[src/rtl/osd_glyph_fetch_ctrl.sv]
// osd_glyph_fetch_ctrl: prefetches one OSD glyph byte per cell ahead of the beam, shifts it out LSB-first and arbitrates char-RAM host writes; define OSD_SHADOW_EN to add the osd_shadow output
module osd_glyph_fetch_ctrl #(
  parameter int COLS    = 16,
  parameter int ROWS    = 4,
  parameter int GLYPH_H = 12,
  parameter int CADDR_W = 6,
  parameter int X0      = 40,
  parameter int Y0      = 60
) (
  input  logic               mclock,
  input  logic               reset,
  input  logic               pix_en,
  input  logic               hblank,
  input  logic               vblank,
  input  logic [8:0]         h_count,
  input  logic [8:0]         v_count,
  input  logic               osd_enable,
  output logic [CADDR_W-1:0] char_addr,
  output logic               char_we,
  output logic [6:0]         char_wdata,
  input  logic [6:0]         char_rdata,
  output logic [10:0]        font_addr,
  input  logic [7:0]         font_data,
  input  logic               wr_req,
  input  logic [CADDR_W-1:0] wr_addr,
  input  logic [6:0]         wr_data,
  output logic               wr_ack,
  output logic               osd_active,
  output logic               osd_pixel,
  output logic               underrun
`ifdef OSD_SHADOW_EN
  ,
  output logic               osd_shadow
`endif
);
  localparam int CW = COLS > 1 ? $clog2(COLS) : 1;
  localparam int RW = $clog2(ROWS + 1);
  localparam int GW = GLYPH_H > 1 ? $clog2(GLYPH_H) : 1;
  localparam logic [9:0] XS = 10'(X0);
  localparam logic [9:0] XE = 10'(X0 + 8 * COLS);
  localparam logic [8:0] YS = 9'(Y0);
  typedef enum logic [2:0] {IDLE, CRD, CWAIT, FRD, FWAIT, LOAD} state_t;
  state_t state_q, state_d;
  logic hblank_q;
  logic in_win_q, in_win_d;
  logic [GW-1:0] gline_q, gline_d;
  logic [RW-1:0] crow_q, crow_d;
  logic [CW-1:0] fcol_q, fcol_d, col;
  logic [6:0] code_q, code_d;
  logic [7:0] gbuf_q, gbuf_d, sh_q, sh_d, cur;
  logic buf_full_q, buf_full_d;
  logic act_q, act_d, pix_q, pix_d, und_q, und_d, blk_q, blk_d;
  logic [8:0] dx;
  logic hb_fall, hb_rise, gl_last, reload, first, start0, start1, vis, wr_go;
  always_comb begin
    hb_fall = hblank_q & ~hblank;
    hb_rise = ~hblank_q & hblank;
    gl_last = gline_q == GW'(GLYPH_H - 1);
    dx = h_count - XS[8:0];
    col = CW'(dx >> 3);
    first = dx[2:0] == 3'd0;
    reload = pix_en & in_win_q & ({1'b0, h_count} >= XS) & ({1'b0, h_count} < XE);
    start0 = hb_fall & ~vblank & (v_count >= YS) & (crow_q < RW'(ROWS));
    start1 = reload & first & (col != CW'(COLS - 1));
    in_win_d = vblank ? 1'b0 : start0 ? 1'b1 : hb_rise ? 1'b0 : in_win_q;
    gline_d = vblank ? '0 : (hb_rise & in_win_q) ? (gl_last ? '0 : gline_q + 1'b1) : gline_q;
    crow_d = vblank ? '0 : (hb_rise & in_win_q & gl_last) ? crow_q + 1'b1 : crow_q;
    fcol_d = start0 ? '0 : start1 ? col + 1'b1 : fcol_q;
    code_d = state_q == CWAIT ? char_rdata : code_q;
    gbuf_d = state_q == LOAD ? font_data : gbuf_q;
    buf_full_d = (vblank | (reload & first)) ? 1'b0 : state_q == LOAD ? 1'b1 : buf_full_q;
    cur = (reload & first) ? (buf_full_q ? gbuf_q : 8'h00) : sh_q;
    sh_d = reload ? cur >> 1 : sh_q;
    vis = reload & osd_enable;
    act_d = pix_en ? vis : act_q;
    pix_d = pix_en ? vis & cur[0] : pix_q;
    und_d = und_q | (reload & first & ~buf_full_q);
    wr_go = wr_req & ~blk_q & (state_q != CRD) & ~reset;
    blk_d = wr_go | (blk_q & wr_req);
  end
  always_comb begin
    case (state_q)
      CRD:     state_d = CWAIT;
      CWAIT:   state_d = FRD;
      FRD:     state_d = FWAIT;
      FWAIT:   state_d = LOAD;
      default: state_d = IDLE;
    endcase
    if (start0 | start1) state_d = CRD;
    if (vblank) state_d = IDLE;
  end
  always_comb begin
    char_we = wr_go;
    wr_ack = wr_go;
    char_wdata = wr_go ? wr_data : 7'd0;
    char_addr = wr_go ? wr_addr : state_q == CRD ? CADDR_W'(crow_q) * CADDR_W'(COLS) + CADDR_W'(fcol_q) : '0;
    font_addr = ({4'd0, code_q} << 3) + ({4'd0, code_q} << 2) + 11'(gline_q);
    osd_active = act_q;
    osd_pixel = pix_q;
    underrun = und_q;
  end
  always_ff @(posedge mclock) begin
    if (reset) begin
      state_q <= IDLE;
      hblank_q <= 1'b0;
      in_win_q <= 1'b0;
      gline_q <= '0;
      crow_q <= '0;
      fcol_q <= '0;
      code_q <= '0;
      gbuf_q <= '0;
      sh_q <= '0;
      buf_full_q <= 1'b0;
      act_q <= 1'b0;
      pix_q <= 1'b0;
      und_q <= 1'b0;
      blk_q <= 1'b0;
    end else begin
      state_q <= state_d;
      hblank_q <= hblank;
      in_win_q <= in_win_d;
      gline_q <= gline_d;
      crow_q <= crow_d;
      fcol_q <= fcol_d;
      code_q <= code_d;
      gbuf_q <= gbuf_d;
      sh_q <= sh_d;
      buf_full_q <= buf_full_d;
      act_q <= act_d;
      pix_q <= pix_d;
      und_q <= und_d;
      blk_q <= blk_d;
    end
  end
`ifdef OSD_SHADOW_EN
  logic pd_q, pd_d, shd_q, shd_d, pd_eff;
  always_comb begin
    pd_eff = (reload & first & (col == '0)) ? 1'b0 : pd_q;
    pd_d = reload ? cur[0] : pd_q;
    shd_d = pix_en ? vis & pd_eff & ~cur[0] : shd_q;
    osd_shadow = shd_q;
  end
  always_ff @(posedge mclock) begin
    if (reset) begin
      pd_q <= 1'b0;
      shd_q <= 1'b0;
    end else begin
      pd_q <= pd_d;
      shd_q <= shd_d;
    end
  end
`endif
endmodule
[config.mk]
export PLATFORM = ihp-sg13g2
export DESIGN_NAME = osd_glyph_fetch_ctrl
export DESIGN_NICKNAME = d
export VERILOG_FILES = /design/src/rtl/osd_glyph_fetch_ctrl.sv
export SDC_FILE = /design/constraint.sdc
export NUM_CORES = 1
export LEC_CHECK = 0
export BUFFER_PORTS_ARGS = -buffer_cell sg13g2_buf_2
export CORE_AREA = 20 20 115 118
export DETAILED_ROUTE_END_ITERATION = 12
export DIE_AREA = 0 0 135 138
export PLACE_DENSITY = 0.89
export SETUP_SLACK_MARGIN = 0.2
export SKIP_LAST_GASP = 1
export SLEW_MARGIN = 10
export SYNTH_ARGS = -nofsm -noshare
export SYNTH_HDL_FRONTEND = slang
export SYNTH_SLANG_ARGS = --single-unit
export TNS_END_PERCENT = 5
[constraint.sdc]
create_clock -name mclock -period 1.1 [get_ports mclock]
set_input_delay 0 -clock mclock [delete_from_list [all_inputs] [get_ports mclock]]
set_output_delay 0 -clock mclock [all_outputs]
set_load 0.02 [all_outputs]
Yosys cells after proc, flatten, opt, wreduce, memory -nomap -nowiden
Cells that the tools add are included.
Word-level totals
  bits of input ports: 53
  word-level logic and storage cells: 79
  register bits: 43
  output and inout bits: 29
Operators by class
  equality and inequality tests: 8
  add/subtract/negate cells: 7
  mux-type cells: 10
  bitwise logic cells: 29
  order comparisons: 4
  reduce and logical (&&, ||, !) cells: 6
Operator list (number)
  $and 1x1->1: 19
  $ge 9x6->1 const B: 2
  $mux 8: 2
  $mux 6: 2
  $pmux 3 s4: 1
  $add 10x9->11: 1
  $add 11x4->11: 1
  $lt 9x8->1 const B: 1
  $add 4x1->4 const B: 2
  $mux 7: 1
  $sub 7x6->7 const B: 1
  $add 6x4->6: 1
  $eq 3x2->1 const B: 2
  $eq 3x3->1 const B: 2
  $not 1->1: 6
  $reduce_or 2->1: 3
  $eq 4x4->1 const B: 1
  $mux 4: 1
  $ne 4x4->1 const B: 1
  $or 1x1->1: 4
  $add 3x1->3 const B: 1
  $eq 3x1->1 const B: 1
  $logic_not 3->1: 1
  $lt 3x3->1 const B: 1
  4 further kinds: 6

Longest topological paths before layout
  word-level depth: 7
  mapped depth: 6
  depth with buffers taken out: 5

Worst setup path before layout
OpenSTA, ideal clock, no wires.
  path type: register to output
  start point: reg code_q[2]
  end point: out font_addr[7]
  path slack: 96 ps
  path buffers: 1
  required time: 1100 ps
  arrival time: 1004 ps
  stages on the path, launching flop included: 7
  cells stage by stage: dfrbpq_1 buf_8 nand2b_1 o21ai_1 a21o_1 nand4_1 xnor2_1
Between the ends
  word-level cells in the longest chain between the ends: 2
Ends and longest elaborated chain
  from (decl): line 49  | logic [6:0] code_q, code_d;
  from (signal assigned): line 125  | code_q <= code_d;
  $add 10x9->11: line 97  | font_addr = ({4'd0, code_q} << 3) + ({4'd0, code_q} << 2) + 11'(gline_q);
  $add 11x4->11: line 97
  to (decl): line 22  | output logic [10:0] font_addr,
Every way passes these cells.

Final worst setup path
  start point: reg gline_q[3]
  end point: out font_addr[7]
Between the ends
  word-level cells in the longest chain between the ends: 1
Ends and longest elaborated chain
  from (decl): line 46  | logic [GW-1:0] gline_q, gline_d;
  from (signal assigned): line 122  | gline_q <= gline_d;
  $add 11x4->11: line 97
Every way passes these cells.

==> flow_metrics.env <==
export IMPL_drt_initial_drc_count=135
export IMPL_setup_slack_ns=-0.108
export IMPL_max_cap_violations=0
export IMPL_synth_seq_cells=43
export IMPL_violations="negative setup slack"
export IMPL_cts_buffers=9
export IMPL_crit_start="gline_q[3]"
export IMPL_ant_nets=0
export IMPL_worst_hold_path_num_cells=4
export IMPL_grt_pass1_wl_um=16600
export IMPL_crit_arrival_ns=1.21
export IMPL_start_util=0.517
export IMPL_globalRoutemetal2Util=0.226
export IMPL_hold_path_class="input pin to register"
export IMPL_cts_tree="built"
export IMPL_hpwl_um=8250
export IMPL_hold_violations=0
export IMPL_num_rows=25
export IMPL_wl_um=10600
export IMPL_cp_max_fo=5
export IMPL_synth_area_um2=4620
export IMPL_fin_crit_ns=1.21
export IMPL_clock_skew_ns=0.00569
export IMPL_status="complete, but fails checks"
export IMPL_syn2layout_area_growth_pct=35.6
export IMPL_post_place_ws_ns=0.0370
export IMPL_core_area_um2=8940
export IMPL_endpoint_kind="primary output"
export IMPL_io_pins=82
export IMPL_rsz0062_at_grt="yes"
export IMPL_overflow=0
export IMPL_syn_inst=309
export IMPL_drc_errors=0
export IMPL_drive_above_1_share=0.240
export IMPL_relSlewSlack=0.870
export IMPL_cts_root_buf="buf_4"
export IMPL_reg2reg_slack_ns=0.06
export IMPL_r2r_cells=5
export IMPL_cp_data_required_time_ns=1.10
export IMPL_cts_sinks=43
export IMPL_slew_viol_final=0
export IMPL_worstMarginPinSlew_ns=0.325
export IMPL_ys_seq_area_frac=0.456
export IMPL_avgSynthCellArea_um2=14.9
export IMPL_top_usage_layer="Metal2"
export IMPL_dieArea_um2=18600
export IMPL_crit_top_cell="o21ai_1"
export IMPL_power_density_nw_per_um2=480
export IMPL_metal4_usage=0
export IMPL_fin_crit_sh=1.10
export IMPL_ir_drop_mv=4.35
export IMPL_die_y_um=138
export IMPL_antenna_found_initial=0
export IMPL_r2r_end="fcol_q[3]"
export IMPL_clk_latency_ns=0.22
export IMPL_wire_per_inst_um=21.9
export IMPL_yosysUniqueCellTypes=34
export IMPL_ys_flop_type="dfrbpq_1"
export IMPL_tap_cells=0
export IMPL_crit_family="compound AO/OA/AOI/OAI gates"
export IMPL_grt_total_usage=0.0791
export IMPL_drv_fanout=0
export IMPL_hp_start="h_count[5]"
export IMPL_dr_pass1_iters=4
export IMPL_max_stage_delay_ns=0.22
export IMPL_cpMaxStageDelayCell="dfrbpq_2"
export IMPL_metal3_usage=0.104
export IMPL_htreeDepth=3
export IMPL_grt_max_degree=9
export IMPL_clk_path_buf_depth=2
export IMPL_p_total_mw=3.01
export IMPL_gp_congestion=0.529
export IMPL_port_buffers=79
export IMPL_p_leak_nw=203
export IMPL_max_freq_mhz=828
export IMPL_timing_rr_start="in_win_q"
export IMPL_critPathBufInv=2
export IMPL_final_setup_viol_count=6
export IMPL_grt_pass1_vias=2530
export IMPL_crit_chain="o21ai_1, o21ai_1, buf_1, a21o_1, nand4_1, xnor2_1, buf_2"
export IMPL_diodes=0
export IMPL_critical_path_class="register to primary output"
export IMPL_post_route_cell_area_um2=6270
export IMPL_clk_pin_slew_ns=0.05
export IMPL_start_kind="register"
export IMPL_via_count=2597
export IMPL_nets=534
export IMPL_via_per_inst=5.37
export IMPL_yosysWarnings=1
export IMPL_min_to="fcol_q[2]"
export IMPL_whs_ns=0.0183
export IMPL_setup_tns_ns=-0.398
export IMPL_place_area_um2=5640
export IMPL_dieWidth_um=135
per-stage QoR:
stage,cells,util
6_report,484,0.701
5_1_grt,484,0.701
4_1_cts,484,0.701
3_5_place_dp,439,0.631
3_3_place_gp,439,0.631
2_1_floorplan,351,-
repair_timing:
action | in CTS | in global routing
resized for setup | 16 | 2
endpoints found under the hold margin | 21 | 0
setup buffers | 9 | 0
pin swaps | 9 | 4
endpoints found under the setup margin | 61 | 62
hold buffers | 22 | 0
how the worst max path moves through the flow:
stage | end | slack (ns) | depth (start not counted)
CTS | font_addr[7] | -0.09 | 7
global placement | font_addr[7] | 0.10 | 6
detailed placement | font_addr[7] | 0.04 | 7
global route | font_addr[7] | -0.23 | 7
floorplan | font_addr[7] | 0.13 | 6
finish | font_addr[7] | -0.11 | 7
layer usage:
metal	wire length (um)	up-vias
Metal1	-	1382
Metal2	6210	1144
Metal3	3940	71
Metal4	471	0
Metal5	0	-
power breakdown:
| group | internal (mW) | switching [mW] |
|---|---|---|
| registers | 2.12 | 0.00310 |
| clock network | 0.314 | 0.340 |
| logic | 0.126 | 0.109 |
| total | 2.56 | 0.452 |
kinds of logic after synthesis:
| group | share of synthesized area |
|---|---|
| AOI/OAI and AO/OA | 0.118 |
| xor gates and xnor gates | 0.0503 |
| buffers and inverters | 0.0699 |
| DFF | 0.456 |
| muxes | 0.00393 |
| other | 0.00157 |
| and+or+nand+nor | 0.301 |
cell type report:
class / instances / area (um^2)
Inverter: 21 / 114
Sequential cell: 43 / 2120
Clock inverter: 5 / 27.2
Fill cell: 443 / 2670
Timing Repair Buffer: 137 / 1360
Clock buffer: 9 / 131
Multi-Input combinational cell: 226 / 2200
Tie cell: 43 / 312
sequential cells by signal, summed over array words and instances, names as in the netlist:
register    count
blk_q           1
buf_full_q      1
code_q          7
crow_q          3
fcol_q          4
gbuf_q          8
gline_q         4
hblank_q        1
in_win_q        1
osd_active      1
osd_pixel       1
sh_q            7
state_q         3
underrun        1
cells in the mapped netlist, types with 3 or more instances:
library cell / n / share of area
a21oi_1: 26 / 0.051
a22oi_1: 12 / 0.028
and2_1: 11 / 0.022
and3_1: 7 / 0.019
buf_1: 10 / 0.016
buf_2: 3 / 0.0059
buf_8: 4 / 0.020
dfrbpq_1: 43 / 0.46
inv_1: 21 / 0.025
nand2_1: 48 / 0.075
nand2b_1: 9 / 0.018
nand3_1: 12 / 0.024
nand3b_1: 5 / 0.014
nand4_1: 8 / 0.019
nor2_1: 23 / 0.036
nor2b_1: 6 / 0.012
nor3_1: 12 / 0.024
o21ai_1: 12 / 0.024
or2_1: 3 / 0.0059
xnor2_1: 13 / 0.041
xor2_1: 3 / 0.0094
worst reg2reg max path: stages, from the launching register on:
cell,delay (ns)
dfrbpq_1,0.20
nand3b_1,0.16
buf_1,0.12
nor4_2,0.25
a22oi_1,0.12
nor2_1,0.07
placed cells by master, fill, tap and decap left out, types with 12 or more instances in the layout:
cell type and count:
a22oi_1 12, o21ai_1 12, buf_1 25, nand3_1 12
nor2_1 23, inv_1 26, dfrbpq_1 35, a21oi_1 26
nand2_1 47, dlygate4sd3_1 22, buf_2 89, xnor2_1 13
tiehi 43
Note: power is estimated with default switching activity, not from simulation.
